<file path="src/rtl/fxp8s_mat_streamer.sv">
// -----------------------------------------------------------------------------
// fxp8s_mat_streamer
//
// Streams two small signed fixed-point matrices (A, then B) from an internal
// load buffer toward a systolic array. It then collects the 3x3 result matrix
// C from the array into a result buffer that the host can read back.
//
// Ports
//   clk, rst                 clock, synchronous active-high reset
//   ld_we/ld_addr/ld_data    host writes into the load buffer (A at 0-8,
//                            B at 9-17), honoured only while not busy
//   cfg_{a,b}_{rows,cols}    active matrix dimensions 1..3 (0 means 3),
//                            latched when start is accepted
//   start                    begin a stream/collect sequence (IDLE/DONE only)
//   busy, done               sequence in progress / sticky completion flag
//   tx_en/tx_rdy             valid/ready toward the array input
//   tx_mat                   0 = word from A, 1 = word from B
//   tx_new_row               last word of a short row (receiver pads the row)
//   tx_mat_done              last word of a short matrix (receiver pads it)
//   tx_data                  stream word
//   rx_en/rx_rdy/rx_data     valid/ready/data from the array output, row-major
//   res_addr/res_data        combinational read of the result buffer
// -----------------------------------------------------------------------------
module fxp8s_mat_streamer #(
  parameter int W   = 8,
  parameter int DIM = 3
) (
  input  logic         clk,
  input  logic         rst,
  input  logic         ld_we,
  input  logic [4:0]   ld_addr,
  input  logic [W-1:0] ld_data,
  input  logic [1:0]   cfg_a_rows,
  input  logic [1:0]   cfg_a_cols,
  input  logic [1:0]   cfg_b_rows,
  input  logic [1:0]   cfg_b_cols,
  input  logic         start,
  output logic         busy,
  output logic         done,
  output logic         tx_en,
  input  logic         tx_rdy,
  output logic         tx_mat,
  output logic         tx_new_row,
  output logic         tx_mat_done,
  output logic [W-1:0] tx_data,
  input  logic         rx_en,
  output logic         rx_rdy,
  input  logic [W-1:0] rx_data,
  input  logic [3:0]   res_addr,
  output logic [W-1:0] res_data
);

  localparam int NE = DIM * DIM;   // words per matrix
  localparam int NL = 2 * NE;      // load buffer holds A and B

  typedef enum logic [2:0] {
    IDLE,
    SEND_A,
    SEND_B,
    RECV,
    DONE
  } state_t;

  state_t       state_reg;
  logic [W-1:0] ld_mem  [0:NL-1];
  logic [W-1:0] res_mem [0:NE-1];

  logic [1:0]   a_rows_reg, a_cols_reg, b_rows_reg, b_cols_reg;
  logic [1:0]   r_reg, c_reg;       // index of the word currently on tx_data
  logic [3:0]   cnt_reg;            // result capture index

  // A dimension of 0 selects the full size.
  function automatic logic [1:0] dim_eff(input logic [1:0] v);
    return (v == 2'd0) ? 2'(DIM) : v;
  endfunction

  // Returns {new_row, mat_done} for word (r,c) of an nr x nc matrix.
  function automatic logic [1:0] word_flags(input logic [1:0] r, input logic [1:0] c,
                                            input logic [1:0] nr, input logic [1:0] nc);
    logic last_w;
    logic end_row;
    end_row = (c == nc - 2'd1);
    last_w  = (r == nr - 2'd1) && end_row;
    return {(!last_w && end_row && (nc < 2'(DIM))),
            (last_w && ((nr < 2'(DIM)) || (nc < 2'(DIM))))};
  endfunction

  // Load buffer address of word (r,c); the stride is always DIM so short
  // matrices simply leave their inactive entries unread.
  function automatic logic [4:0] word_addr(input logic mat, input logic [1:0] r,
                                           input logic [1:0] c);
    return (mat ? 5'(NE) : 5'd0) + ({3'b000, r} * 5'(DIM)) + {3'b000, c};
  endfunction

  // ---------------------------------------------------------------------------
  // Next-word selection. The word presented after a transfer (or at start) is
  // precomputed here so the tx registers can be reloaded in the same cycle,
  // which is what gives one word per cycle with no bubble between A and B.
  // ---------------------------------------------------------------------------
  logic         start_acc;
  logic [1:0]   cur_rows, cur_cols;
  logic         last_word;
  logic         sel_mat;
  logic [1:0]   sel_r, sel_c, sel_rows, sel_cols;
  logic [1:0]   sel_flags;
  logic [4:0]   sel_addr;
  logic [W-1:0] sel_data;

  always_comb begin
    start_acc = start && ((state_reg == IDLE) || (state_reg == DONE));
    cur_rows  = (state_reg == SEND_B) ? b_rows_reg : a_rows_reg;
    cur_cols  = (state_reg == SEND_B) ? b_cols_reg : a_cols_reg;
    last_word = (r_reg == cur_rows - 2'd1) && (c_reg == cur_cols - 2'd1);

    sel_mat  = (state_reg == SEND_B);
    sel_r    = r_reg;
    sel_c    = c_reg + 2'd1;
    sel_rows = cur_rows;
    sel_cols = cur_cols;

    if (start_acc) begin
      // First word of A uses the dimensions being latched this cycle.
      sel_mat  = 1'b0;
      sel_r    = 2'd0;
      sel_c    = 2'd0;
      sel_rows = dim_eff(cfg_a_rows);
      sel_cols = dim_eff(cfg_a_cols);
    end else if (last_word) begin
      // End of A rolls straight into B[0][0]; end of B is not used.
      sel_mat  = 1'b1;
      sel_r    = 2'd0;
      sel_c    = 2'd0;
      sel_rows = b_rows_reg;
      sel_cols = b_cols_reg;
    end else if (c_reg == cur_cols - 2'd1) begin
      sel_r = r_reg + 2'd1;
      sel_c = 2'd0;
    end

    sel_flags = word_flags(sel_r, sel_c, sel_rows, sel_cols);
    sel_addr  = word_addr(sel_mat, sel_r, sel_c);
    sel_data  = ld_mem[sel_addr];
  end

  // Result read-back; addresses past the matrix read as zero.
  always_comb begin
    res_data = '0;
    if (res_addr < 4'(NE)) begin
      res_data = res_mem[res_addr];
    end
  end

  // ---------------------------------------------------------------------------
  // Control FSM and storage
  // ---------------------------------------------------------------------------
  always_ff @(posedge clk) begin
    if (rst) begin
      state_reg   <= IDLE;
      busy        <= 1'b0;
      done        <= 1'b0;
      tx_en       <= 1'b0;
      tx_mat      <= 1'b0;
      tx_new_row  <= 1'b0;
      tx_mat_done <= 1'b0;
      tx_data     <= '0;
      rx_rdy      <= 1'b0;
      a_rows_reg  <= 2'(DIM);
      a_cols_reg  <= 2'(DIM);
      b_rows_reg  <= 2'(DIM);
      b_cols_reg  <= 2'(DIM);
      r_reg       <= 2'd0;
      c_reg       <= 2'd0;
      cnt_reg     <= 4'd0;
      for (int i = 0; i < NL; i++) ld_mem[i] <= '0;
      for (int i = 0; i < NE; i++) res_mem[i] <= '0;
    end else begin
      if (ld_we && !busy && (ld_addr < 5'(NL))) begin
        ld_mem[ld_addr] <= ld_data;
      end

      case (state_reg)
        IDLE, DONE: begin
          if (start_acc) begin
            a_rows_reg  <= dim_eff(cfg_a_rows);
            a_cols_reg  <= dim_eff(cfg_a_cols);
            b_rows_reg  <= dim_eff(cfg_b_rows);
            b_cols_reg  <= dim_eff(cfg_b_cols);
            done        <= 1'b0;
            busy        <= 1'b1;
            cnt_reg     <= 4'd0;
            for (int i = 0; i < NE; i++) res_mem[i] <= '0;
            state_reg   <= SEND_A;
            tx_en       <= 1'b1;
            tx_mat      <= sel_mat;
            tx_new_row  <= sel_flags[1];
            tx_mat_done <= sel_flags[0];
            tx_data     <= sel_data;
            r_reg       <= sel_r;
            c_reg       <= sel_c;
          end
        end

        SEND_A, SEND_B: begin
          if (tx_rdy) begin
            if ((state_reg == SEND_B) && last_word) begin
              state_reg   <= RECV;
              tx_en       <= 1'b0;
              tx_mat      <= 1'b0;
              tx_new_row  <= 1'b0;
              tx_mat_done <= 1'b0;
              tx_data     <= '0;
              rx_rdy      <= 1'b1;
            end else begin
              if (last_word) begin
                state_reg <= SEND_B;
              end
              tx_mat      <= sel_mat;
              tx_new_row  <= sel_flags[1];
              tx_mat_done <= sel_flags[0];
              tx_data     <= sel_data;
              r_reg       <= sel_r;
              c_reg       <= sel_c;
            end
          end
        end

        RECV: begin
          if (rx_en) begin
            res_mem[cnt_reg] <= rx_data;
            cnt_reg          <= cnt_reg + 4'd1;
            if (cnt_reg == 4'(NE - 1)) begin
              state_reg <= DONE;
              done      <= 1'b1;
              busy      <= 1'b0;
              rx_rdy    <= 1'b0;
            end
          end
        end

        default: state_reg <= IDLE;
      endcase
    end
  end

endmodule

</file>
<file path="config.mk">
export PLATFORM = ihp-sg13g2
export DESIGN_NAME = fxp8s_mat_streamer
export DESIGN_NICKNAME = d
export VERILOG_FILES = /design/src/rtl/fxp8s_mat_streamer.sv
export SDC_FILE = /design/constraint.sdc
export NUM_CORES = 1
export LEC_CHECK = 0
export BUFFER_PORTS_ARGS = -buffer_cell sg13g2_buf_2
export CAP_MARGIN = 25
export CORE_MARGIN = 20
export CORE_UTILIZATION = 41
export CTS_BUF_LIST = sg13g2_buf_8
export DETAILED_ROUTE_END_ITERATION = 8
export PLACE_DENSITY = 0.68
export SYNTH_ARGS = -nofsm -noshare
export SYNTH_HDL_FRONTEND = slang
export SYNTH_SLANG_ARGS = --single-unit
</file>
<file path="constraint.sdc">
create_clock -name clk -period 2.8 [get_ports clk]
set_clock_uncertainty 0.15 [all_clocks]
set_input_delay 0.14 -clock clk [delete_from_list [all_inputs] [get_ports clk]]
set_output_delay 0.14 -clock clk [all_outputs]
set_load 0.05 [all_outputs]
</file>
Yosys cells after proc, flatten, opt, wreduce, memory -nomap -nowiden
Memory sizes are Yosys's and may differ from the RTL's.
Cells that the tools add are included.
{"block": "totals", "register_bits": 34, "ram_bits": 216, "in_bits": 39, "output_inout_bits": 23, "wordCells": 186, "mem_count": 2}
{"block": "op_classes", "addsub": 9, "n_mul": 1, "magnitude_cmp": 4, "n_eq_ne": 16, "n_mux": 96, "n_bitwise": 9, "n_reduce_logical": 33}
{"name": "ld_mem", "depth": 18, "word_bits": 8, "read_ports": 1, "rd_ports_with_merged_regs": 0, "wr": 18, "line_no": "65", "text": "logic [W-1:0] ld_mem [0:NL-1];"}
{"name": "res_mem", "depth": 9, "word_bits": 8, "read_ports": 1, "rd_ports_with_merged_regs": 0, "wr": 9, "line_no": "66", "text": "logic [W-1:0] res_mem [0:NE-1];"}
{"operator": "2-to-1 mux 8 bit", "n": 15}
{"operator": "2-to-1 mux 2 bit", "n": 22}
{"operator": "2-to-1 mux 1 bit", "n": 36}
{"operator": "2-to-1 mux 3 bit", "n": 6}
{"operator": "2-to-1 mux 4 bit", "n": 4}
{"operator": "case mux 8 bit (2 select lines)", "n": 1}
{"operator": "OR reduction 8 bit", "n": 2}
{"operator": "case mux 1 bit (2 select lines)", "n": 7}
{"operator": "!= test 2 bit, second input constant", "n": 6}
{"operator": "AND reduction 4 bit", "n": 3}
{"operator": "AND reduction 5 bit", "n": 2}
{"operator": "logical AND 1 bit", "n": 9}
{"operator": "OR 1 bit", "n": 9}
{"operator": "case mux 3 bit (3 select lines)", "n": 1}
{"operator": "equality test 2 bit", "n": 4}
{"operator": "zero test 2 bit", "n": 4}
{"operator": "case mux 2 bit (2 select lines)", "n": 2}
{"operator": "case mux 4 bit (2 select lines)", "n": 1}
{"operator": "subtractor 2 x 1 -> 2 bit, second input constant", "n": 4}
{"operator": "equality test 3 x 2 -> 1 bit, second input constant", "n": 2}
{"operator": "AND reduction 3 bit", "n": 2}
{"operator": "nonzero test 2 bit", "n": 3}
{"operator": "adder 4 x 4 -> 5 bit", "n": 1}
{"operator": "adder 5 x 2 -> 5 bit", "n": 1}
{"operator": "16 further kinds", "n": 21}

Logic depth before layout (Yosys ltp)
Gate-level depths: netlist of the first run.
{"block": "logic_depth", "ltp_word": 16, "ltp_mapped": 18, "depth_no_buf": 11}

Least setup slack after synthesis of the first run
No wires, ideal clock.
{"block": "synth_path", "kind": "flip-flop to flip-flop", "from": "reg state_reg[1]", "to": "reg tx_data[1]", "setup_ns": 0.138, "t_arrival_ns": 1.965, "required_ns": 2.512, "path_slack_ns": 0.547, "stages_incl_launch_ff": 17, "n_path_buf": 5, "synth_period_minus_slack_ns": 2.253, "cell_sequence": "dfrbpq_1 > buf_8 > nor2b_2 > a22oi_1 > nor3_1 > mux2_1 > buf_2 > a21o_1 > a221oi_1 > buf_1 > nor2_2 > buf_8 > buf_16 > mux4_1 > nor3_1 > or3_1 > a221oi_1"}
{"block": "synth_via", "elab_chain_cells": 14, "elab_cells_between_ends": 37, "cone_classes": "add/sub: 4; mul: 1; eq/ne: 7; mux: 15; reduce/logical: 9; memory: 1"}
{"item": "start: declaration", "line_no": "64", "text": "state_t state_reg;"}
{"item": "start signal: assignment", "line_no": "158", "text": "state_reg <= IDLE;"}
{"item": "start signal: assignment", "line_no": "192", "text": "state_reg <= SEND_A;"}
{"item": "start signal: assignment", "line_no": "206", "text": "state_reg <= RECV;"}
{"item": "equality test 3 x 2 -> 1 bit"}
{"item": "2-to-1 mux 2 bit, on equally long branches", "line_no": "112, 111"}
{"item": "subtractor 2 x 1 -> 2 bit, on equally long branches", "line_no": "113, 135"}
{"item": "equality test 2 bit, on equally long branches", "line_no": "113, 135"}
{"item": "2-to-1 mux 2 bit / logical AND 1 bit (equally long branches)", "line_no": "135, 113"}
{"item": "2-to-1 mux 2 bit / 2-to-1 mux 1 bit (equally long branches)", "line_no": "128", "text": "end else if (last_word) begin"}
{"item": "2-to-1 mux 2 bit / 2-to-1 mux 1 bit (equally long branches)", "line_no": "121", "text": "if (start_acc) begin"}
{"item": "multiplier 2 x 2 -> 4 bit / 2-to-1 mux 4 bit (equally long branches)", "line_no": "92", "text": "return (mat ? 5'(NE) : 5'd0) + ({3'b000, r} * 5'(DIM)) + {3'b000, c};"}
{"item": "adder 4 x 4 -> 5 bit", "line_no": "92"}
{"item": "adder 5 x 2 -> 5 bit", "line_no": "92"}
{"item": "memory read (18 x 8 bit)"}
{"item": "2-to-1 mux 8 bit", "line_no": "205", "text": "if ((state_reg == SEND_B) && last_word) begin"}
{"item": "2-to-1 mux 8 bit", "line_no": "204", "text": "if (tx_rdy) begin"}
{"item": "case mux 8 bit (2 select lines)", "line_no": "181", "text": "case (state_reg)"}
{"item": "end signal: assignment", "line_no": "197", "text": "tx_data <= sel_data;"}
{"item": "end signal: assignment", "line_no": "220", "text": "tx_data <= sel_data;"}
{"item": "end: declaration", "line_no": "45", "text": "output logic [W-1:0] tx_data,"}
Parallel ways exist; a longest one is shown, timed or not. The select of a mux whose other input is x is not followed.
A chain may end at the register's enable or synchronous reset.

Final worst setup path of the first run
{"block": "layout_path", "from": "reg state_reg[1]", "to": "reg tx_data[7]"}
The elaborated chain is that of the path after synthesis.

==> metrics.md, run 1 <==
| Metric | Value |
|---|---|
| Status | complete, no violations |
| Die W | 286 um |
| First-pass GRT wire length | 78300 um |
| Die height | 286 um |
| Pwr Total | 9420 uW |
| # port buffers | 61 |
| GRT overflow | 0 |
| Nets | 1941 |
| CTS tree | built |
| DP Worst Slack | 0.0328 ns |
| Root buf cell | buf_8 |
| Crit Path Max Fanout | 8 |
| Routing usage on Metal3 | 12.7% |
| Initial cell density of the core | 41.8% |
| WP data required | 2.81 ns |
| Routability-driven placement congestion ratio | 0.470 |
| Worst Tran Pin Value | 0.684 ns |
| Setup WS post-layout | 0.0609 ns |
| Syn Inst Count | 1487 |
| Peak supply drop | 0.0117 V |
| Netlist cell types | 40 |
| Yosys warning total | 3 |
| CP Class | flop to flop |
| Maximum clock frequency | 365 MHz |
| Pwr/cell area | 328 mW/mm^2 |
| CTS sink count | 250 |
| Die area | 0.0819 mm^2 |
| Via density per instance | 6.11 |
| Starting DRC count in detailed routing | 799 |
| Fill cells | 3474 |
| Core Footprint | 0.0595 mm^2 |
| Final setup viols | 0 |
| Hold Crit Class | input port to flop |
| Share of cells above drive strength 1 | 7.26% |
| P_leak | 2.04 uW |
| H-tree Lvls | 3 |
| Hold path depth | 4 |
| TritonCTS Buffers | 41 |
| # DRC | 0 |
| Final hold vios | 0 |
| Sequential area share after synthesis | 49.3% |
| Top Ports | 62 |
| Reg clk slew, reported paths | 0.04 ns |
| Tap Count | 0 |
| Hold_ws | 0.0328 ns |
| Metal4 WL | 2330 um |
| CP Launch Type | flop |
| Gr busiest metal | Metal2 |
| HP Start | tx_rdy |
| Mapped Area | 0.0248 mm^2 |
| Routed len/inst | 26.7 um |
| R2r worst-path depth | 14 |
| Metal3 WL post-DR | 22100 um |
| Cell Count, Final, Fillers Out | 1902 |
| Pins over their fanout limit | 0 |
| Post-placement cell area | 0.0272 mm^2 |
| Rows | 64 |
| Largest net degree at the start of global routing | 9 |
| Layout area overhead | 15.7% |
| Antenna-violating nets left | 0 |
| Slew margin rel. | 72.7% |
| Ys flop type | dfrbpq_1 |
| CP Capture Type | flop |
| Final HPWL DP | 38800 um |
| Worst Path Arrival | 2.75 ns |
| Period minus WS final | 2.74 ns |
| GRT Resource Usage Total | 8.03% |
| Finished Cell Area | 0.0287 mm^2 |
| Reg2reg start | state_reg[1] |
| Worst R2R Setup Slack | 0.06 ns |
| GRT Metal4 Usage | 0.391% |
| Largest register FFs | 144 |
| Final Max Slew Viols | 0 |
| Vias in the first global route | 11.7k |
| Max-Cap Viols | 0 |
| Metal2 WL | 26300 um |
| Worst setup path startpoint | state_reg[1] |
| Maximum clock path buffer count | 3 |
| Largest register by flop count | ld_mem |
| Initial antenna violation count | 0 |
| Clock latency reported for the late side of the worst-skew pair | 0.28 ns |
| Largest regs | ld_mem: 144 flops, res_mem: 72 flops, tx_data: 8 flops |
| FF+latch count, synth | 250 |
| ANT cells | 0 |
| Vias | 11.6k |
| Metal2 Use GR | 19.8% |
| Final Cycle Share | 97.8% |
| Detailed Routing Iterations Pass 1 | 4 |
| Placed cells | 1819 |
| Avg Cell Area, Syn | 16.7 um^2 |
| Total wire length | 50900 um |
-- layout by cell type, fill, tap and decap left out, types with 2 or more instances in the layout --
cell type	count
o21ai_1	273
dfrbpq_1	250
tiehi	250
nand2_1	244
buf_1	164
nand3b_1	115
buf_2	75
nand2b_1	66
a21oi_1	48
mux2_1	46
nor2_1	42
buf_8	42
dlygate4sd3_1	30
mux4_1	26
a221oi_1	25
inv_1	23
nor3_1	22
a22oi_1	22
nand3_1	22
nand4_1	20
nor2b_1	15
or2_1	12
and2_1	12
xnor2_1	10
nor2_2	7
a21o_1	7
nor4_1	6
and3_1	5
or3_1	3
xor2_1	3
buf_4	3
nor2b_2	2
nor3_2	2
and4_1	2
-- per-layer routing --
metal   up-vias  part of all wire [%]
Metal1     5993                     -
Metal2     5297                    52
Metal3      318                    44
Metal4       10                   4.6
Metal5        -                 0.079
-- cell usage after synthesis, types with 2 or more instances --
cell type  number  area (um^2)
nor2_2          7         76.2
nor3_2          2         32.7
a21o_1          8          102
nand3_1        22          200
a22oi_1        22          239
buf_2          12          109
a221oi_1       25          363
and2_1         12          109
dfrbpq_1      250        12200
mux4_1         26          991
nor4_1          6         65.3
nor3_1         22          200
buf_8           4         94.3
xnor2_1        10          145
xor2_1          3         43.5
buf_16          3          136
and4_1          2         29.0
o21ai_1       273         2480
nand2b_1       66          599
and3_1          5         63.5
nor2_1         42          305
nand2_1       244         1770
a21oi_1        48          435
or3_1           3         38.1
nor2b_1        16          145
buf_1         127          922
mux2_1         46          835
buf_4           4         58.1
or2_1          12          109
nand4_1        20          218
inv_1          22          120
nand3b_1      115         1460
-- area by class of cell --
| cell class | count | area [um^2] | share of cell area (%) |
|---|---|---|---|
| sequential | 250 | 12200 | 42.6 |
| multi-input combinational | 1063 | 11100 | 38.8 |
| timing repair buffer | 273 | 2430 | 8.45 |
| tie | 250 | 1810 | 6.31 |
| clock buffer | 41 | 967 | 3.36 |
| inverter | 23 | 127 | 0.442 |
| clock inverter | 2 | 16.3 | 0.0568 |
-- per-stage QoR --
stage	setup TNS [ns]	utilization, %
after floorplan	0	-
after global placement	0	45.7
after detailed placement	0	45.7
after CTS	0	48.2
after global routing	-0.240	48.3
final	0	48.3
-- critical path, cell delays in order (launching register included) --
cell      delay, ns
dfrbpq_1       0.25
nor2b_2        0.19
nand2_1        0.17
mux4_1         0.33
a221oi_1       0.13
a221oi_1       0.18
a221oi_1       0.08
buf_2          0.11
nor2_2         0.14
buf_2          0.18
buf_4          0.18
mux4_1         0.25
nand2b_1       0.10
nand4_1        0.08
nand3_1        0.07
-- cells by family (layout without fill, tap and decap cells) --
kind of cell	after synthesis	count (layout)	share of synthesized area [%]
other cells	1	250	0.0292
simple gates	601	601	22.1
mux	72	72	7.35
compound gates	377	377	14.6
buf+inv	173	339	5.82
flops	250	250	49.3
xor+xnor	13	13	0.760
-- repair_timing --
action,4_1_cts,5_1_grt
hold buffers,30,0
hold endpoints to repair,50,0
setup buffers,0,10
gates resized for setup,0,4
setup endpoints to repair,0,8
-- where the power goes --
part           total (uW)  switching [uW]  internal (uW)
sequential           5060            85.9           4980
combinational        2340            1360            987
clock                2010             927           1090
-- worst paths after layout --
path	endpoint
max	tx_data[7]
max reg2reg	tx_data[7]
min	rx_rdy
min reg2reg	rx_rdy
Note: power is estimated with default switching activity, not from simulation.
==> run 2, diff against run 1 <==
ABC_AREA = 1   (was not set)
PLACE_DENSITY = 0.69   (was 0.68)
==> run 2 against run 1 <==
Net effect:
- the flow now finishes with violations (setup timing)
- hold slack better by 0.00089 ns
- utilization rose by 1.4 points
- maximum frequency decreased by 3.9%
- largest power group unchanged
==> metrics.md, run 2 <==
| Metric | Value |
|---|---|
| Pwr Total | 11600 uW |
| Worst R2R Setup Slack | -0.05 ns |
| Die W | 280 um |
| Root buf cell | buf_8 |
| # port buffers | 61 |
| Most common cell after layout, fill and taps aside | nand2_1 |
| P_leak | 1.88 uW |
| Initial antenna violation count | 0 |
| Vias in the first global route | 11.6k |
| RSZ-0062 raised after global routing | true |
| Routed len/inst | 26.0 um |
| Syn Inst Count | 1570 |
| Via density per instance | 5.77 |
| Most used cell, CP | nand2_2 |
| CTS sink count | 250 |
| Hold Crit Class | input port to flop |
| Top Ports | 62 |
| Core Footprint | 0.0560 mm^2 |
| Avg Cell Area, Syn | 15.0 um^2 |
| Initial cell density of the core | 42.0% |
| Largest register FFs | 144 |
| Final Cycle Share | 102% |
| Ranking of synthesized cells by area | dfrbpq_1 (52%), nand2_1 (11%), o21ai_1 (11%) |
| Clock latency reported for the late side of the worst-skew pair | 0.28 ns |
| Hold Path Sink | a_rows_reg[1] |
| CTS tree | built |
| Final HPWL DP | 39200 um |
| Complex-gate fraction of the synthesized area | 16.3% |
| Slew margin rel. | 77.3% |
| Hold path depth | 4 |
| First-pass GRT wire length | 79800 um |
| Setup WS post-layout | -0.0515 ns |
| FF+latch count, synth | 250 |
| Synth area leader | dfrbpq_1 |
| Period minus WS final | 2.85 ns |
| Final setup TNS | -0.148 ns |
| Routability-driven placement congestion ratio | 0.490 |
| Largest regs | ld_mem: 144 flops, res_mem: 72 flops, tx_data: 8 flops |
| Share of Yosys cell area claimed by the top area cell type | 52.1% |
| Worst Path Arrival | 2.86 ns |
| Worst Tran Pin Value | 0.570 ns |
| Top post-synthesis cells by count | nand2_1 (363), o21ai_1 (289), dfrbpq_1 (250) |
| TritonCTS Buffers | 41 |
| Netlist cell types | 32 |
| Sequential area share after synthesis | 52.1% |
| Post-synthesis simple-gate area fraction | 23.9% |
| Post-synthesis xor/xnor area fraction | 0.309% |
| Die height | 280 um |
| Slowest stage cell on the critical path | dfrbpq_2 |
| H-tree Lvls | 3 |
| Antenna-violating nets left | 0 |
| CP max stage delay | 0.20 ns |
| HP Start | cfg_a_rows[0] |
| Starting DRC count in detailed routing | 606 |
| Tap Count | 0 |
| Vias | 11.7k |
| Rows | 62 |
| Final hold vios | 0 |
| Maximum clock frequency | 351 MHz |
| Largest net degree at the start of global routing | 9 |
| GRT overflow | 0 |
| GRT Resource Usage Total | 8.70% |
| Status | finished with violations |
| DP Worst Slack | -0.110 ns |
| Ys flop type | dfrbpq_1 |
| Final setup viols | 6 |
| Layout area overhead | 18.5% |
| Die area | 0.0781 mm^2 |
| Commonest non-fill, non-tap cells in the layout | nand2_1 (353), o21ai_1 (289), tiehi (250), dfrbpq_1 (247), buf_1 (138) |
| Fill cells | 3302 |
| Yosys warning total | 3 |
| Total wire length | 52800 um |
| Share of cells above drive strength 1 | 9.69% |
| Failing checks | setup timing |
| Largest family of logic cells by synthesized area | simple AND/OR/NAND/NOR gates |
| Nets | 2071 |
| Crit Path Max Fanout | 6 |
| CP Launch Type | flop |
| Reg clk slew, reported paths | 0.03 ns |
| Pins over their fanout limit | 0 |
| Mapped Area | 0.0235 mm^2 |
| Final Max Slew Viols | 0 |
| Detailed Routing Iterations Pass 1 | 4 |
| Final core occ | 49.7% |
| WP data required | 2.81 ns |
| Pwr/cell area | 416 mW/mm^2 |
| Max-Cap Viols | 0 |
| Mux contribution to synthesized area | 0.463% |
| CP Capture Type | flop |
| Count leader, synth | nand2_1 |
| Reg-to-Reg End | tx_data[6] |
| ANT cells | 0 |
| Maximum clock path buffer count | 3 |
| Reg2reg start | state_reg[1] |
| Peak supply drop | 0.0125 V |
| Largest register by flop count | ld_mem |
| CP Class | flop to flop |
| R2r worst-path depth | 30 |
| # DRC | 0 |
run 2: changes by cell type after synthesis, moves of 16 or more:
cell / previous run / this run
a21oi_1: 48 / 105
nand2_2: 1 / 22
o21ai_1: 273 / 289
nand2b_1: 66 / 95
nand3b_1: 115 / 1
buf_1: 127 / 56
a221oi_1: 25 / 0
mux2_1: 46 / 6
inv_1: 22 / 113
nand3_1: 22 / 117
nand2_1: 244 / 363
mux4_1: 26 / 0
run 2: how the worst max path moves through the flow:
stage | to | startpoint
final | tx_data[6] | state_reg[1]
after floorplan | tx_data[0] | state_reg[1]
after global placement | tx_data[0] | state_reg[1]
after detailed placement | tx_data[1] | state_reg[1]
after global routing | tx_data[6] | state_reg[1]
after CTS | tx_data[6] | state_reg[1]
run 2: routing by layer:
metal	part of all wire [%]	wire length, um	GRT usage, %
Metal2	52	27200	21.1
Metal3	45	23500	14.1
Metal4	3.7	1970	0.369
Metal5	0.063	33	0
run 2: critical path, delay by kind of cell (launching register included):
family	cells	cell delay, ns
and+or+nand+nor	20	1.53
buffers and inverters	7	0.59
AOI/OAI and AO/OA	3	0.24
DFF	1	0.20
run 2: power breakdown:
group	total (uW)	internal (uW)	switching, uW
Clock	2000	1090	910
Combinational	4500	1760	2750
Sequential	5080	5000	73.6
run 2: stage by stage:
| stage | cell area [um^2] | hold slack [ns] | cells |
|---|---|---|---|
| after floorplan | 25300 | 0.116 | 1819 |
| after global placement | 25800 | 0.125 | 1912 |
| after detailed placement | 25800 | 0.129 | 1913 |
| after CTS | 27500 | 0.00427 | 2012 |
| after global routing | 27900 | 0.00578 | 2032 |
| final | 27900 | 0.0337 | 2032 |
run 2: timing repair:
action | 4_1_cts | 5_1_grt
endpoints found under the setup margin | 8 | 10
hold buffers | 24 | 0
setup buffers | 32 | 28
pin swaps | 9 | 32
endpoints found under the hold margin | 28 | 0
gates resized for setup | 9 | 46
run 2: logic make-up (layout without fill, tap and decap cells):
group,Yosys count,after routing
compound gates,415,415
xor+xnor,5,5
buf+inv,200,413
flops,250,250
mux,6,6
other cells,1,250
simple gates,693,693
run 2: layout make-up:
cell class / instances / area [um^2] / share of cell area [%]
clock buffer: 41 / 967 / 3.47
clock inverter: 2 / 16.3 / 0.0586
inverter: 117 / 653 / 2.34
multi-input combinational: 1119 / 9730 / 34.9
sequential: 250 / 12300 / 44.0
tie: 250 / 1810 / 6.51
timing repair buffer: 253 / 2440 / 8.76
==> run 3, diff against run 2 <==
CORE_MARGIN = 30   (was 20)
==> run 3 against run 2 <==
Net effect:
- the flow still finishes with violations (setup timing)
- setup slack better by 0.033 ns
- sequential share of layout area increased by 0.39 points
- via count decreased by 0.61%
- critical path type unchanged
- largest cell class unchanged
- highest routed layer unchanged
==> metrics.md, run 3 (synthesis gave the netlist of run 2 again) <==
| Metric | Value |
|---|---|
| ANT cells | 0 |
| Internal | 7860 uW |
| CTS sink count | 250 |
| Peak supply drop | 0.0474 V |
| Metal3 WL post-DR | 22500 um |
| TritonCTS Buffers | 41 |
| Final Max Slew Viols | 0 |
| Reg2reg start | state_reg[1] |
| CP max stage delay | 0.20 ns |
| Root buf cell | buf_8 |
| First-pass GRT wire length | 77900 um |
| Total wire length | 51700 um |
| GRT Resource Usage Total | 7.31% |
| Period minus WS final | 2.82 ns |
| Switching Share | 31.8% |
| Maximum clock frequency | 355 MHz |
| Pins over their fanout limit | 0 |
| WP data required | 2.80 ns |
| Worst Path Arrival | 2.82 ns |
| Max-Cap Viols | 0 |
| Final Cycle Share | 101% |
| Setup WS post-layout | -0.0185 ns |
| Logic pwr share | 38.8% |
| Top delay family on crit path | simple AND/OR/NAND/NOR gates |
| Initial cell density of the core | 41.3% |
| Final core occ | 48.5% |
| Core Footprint | 0.0569 mm^2 |
| CP Launch Type | flop |
| Clk pwr share | 17.3% |
| Detailed Routing Iterations Pass 1 | 5 |
| Hold Crit Class | input port to flop |
| Cell Count, Final, Fillers Out | 1997 |
| Largest register by flop count | ld_mem |
| Buf/Inv on CP | 6 |
| Worst R2R Setup Slack | -0.02 ns |
| GRT overflow | 0 |
| Final setup TNS | -0.0255 ns |
| CP Capture Type | flop |
| CP Class | flop to flop |
| Die area | 0.0897 mm^2 |
| Reg-to-Reg End | tx_data[7] |
| Metal2 WL | 26700 um |
| Routability-driven placement congestion ratio | 0.514 |
| Die height | 300 um |
| Sequential Power Share | 43.9% |
| Top Ports | 62 |
| R2r worst-path depth | 27 |
| Most common cell after layout, fill and taps aside | nand2_1 |
| Layout area overhead | 17.5% |
| # port buffers | 61 |
| Via density per instance | 5.84 |
| Metal4 WL | 2450 um |
| Initial antenna violation count | 0 |
| Routed len/inst | 25.9 um |
| CP Depth | 27 |
| Pwr/cell area | 418 mW/mm^2 |
| Nets | 2036 |
| Vias in the first global route | 11.4k |
| Final setup viols | 3 |
| Final HPWL DP | 39500 um |
| RSZ-0062 raised after global routing | true |
| Reg clk slew, reported paths | 0.03 ns |
| Failing checks | setup timing |
| Share of cells above drive strength 1 | 9.46% |
| H-tree Lvls | 3 |
| Worst Tran Pin Value | 0.598 ns |
| # DRC | 0 |
| Largest register FFs | 144 |
| P_leak | 1.95 uW |
| Status | finished with violations |
| Setup crit end | tx_data[7] |
| Antenna-violating nets left | 0 |
| Largest net degree at the start of global routing | 9 |
| P_sw | 3680 uW |
| Most used cell, CP | nand3_1 |
| Crit Path Max Fanout | 8 |
| Die W | 300 um |
| Clock latency reported for the late side of the worst-skew pair | 0.28 ns |
| Largest regs | ld_mem: 144 flops, res_mem: 72 flops, tx_data: 8 flops |
| Placed cells | 1907 |
| Slowest stage cell on the critical path | dfrbpq_2 |
| Tap Count | 0 |
| Rows | 63 |
| Vias | 11.7k |
| Maximum clock path buffer count | 3 |
| Slew margin rel. | 76.1% |
| Hold_ws | 0.0326 ns |
| CTS tree | built |
| Final hold vios | 0 |
| Worst setup path startpoint | state_reg[1] |
| Commonest non-fill, non-tap cells in the layout | nand2_1 (357), o21ai_1 (289), tiehi (250), dfrbpq_1 (247), nand3_1 (117) |
| Starting DRC count in detailed routing | 664 |
==> run 3: cell count changes in the layout (fill, tap and decap cells not counted), sizes merged <==
cell,change
dlygate4sd3,-3
buf,-32
==> run 3: power by group through the flow <==
stage                     clock network [uW]  logic (uW)  registers [uW]
after detailed placement                   0        3900            5120
after global placement                     0        3840            5110
after CTS                               2020        3990            5070
final                                   2000        4470            5070
after global routing                    2150        4880            5080
after floorplan                            0        3070            5170
==> run 3: timing repair <==
action	in CTS	in global routing
setup buffers	8	19
pin swaps	7	43
endpoints found under the hold margin	25	0
setup endpoints to repair	8	8
hold buffers	21	0
resized for setup	7	44
==> run 3: metal layers <==
metal / GRT usage [%] / vias to the layer above / part of all wire [%]
Metal1: - / 5988 / -
Metal2: 18.0 / 5314 / 52
Metal3: 11.6 / 354 / 44
Metal4: 0.337 / 2 / 4.7
Metal5: 0 / - / 0.048
==> run 3: worst min path at each step <==
stage / from / end / cells after the start
after floorplan: ld_mem[0][1] / ld_mem[0][1] / 2
after global placement: ld_mem[16][5] / ld_mem[16][5] / 2
after detailed placement: ld_mem[12][3] / ld_mem[12][3] / 2
after CTS: tx_rdy / rx_rdy / 4
after global routing: ld_data[2] / ld_mem[0][2] / 3
final: rx_data[3] / res_mem[1][3] / 3
==> run 3: layout make-up <==
class                   instances  area [um^2]
repair buffers                218         2220
clock inverters                 2         16.3
tie cells                     250         1810
flip-flops and latches        250        12300
multi-input cells            1119         9710
fillers                      3392        29300
inverters                     117          650
clock buffers                  41          967
==> run 3: worst min-delay path: cells and delay by family <==
kind            cells  cell delay (ns)
buf+inv             2             0.18
compound gates      1             0.09
==> run 3: metrics by stage <==
step,cell area (um^2),total power [uW],setup WS [ns]
2_1_floorplan,25300,8240,0.446
3_3_place_gp,25800,8950,0.0606
3_5_place_dp,25800,9020,-0.0767
4_1_cts,27200,11100,0.00239
5_1_grt,27600,12100,-0.255
6_report,27600,11500,-0.0185
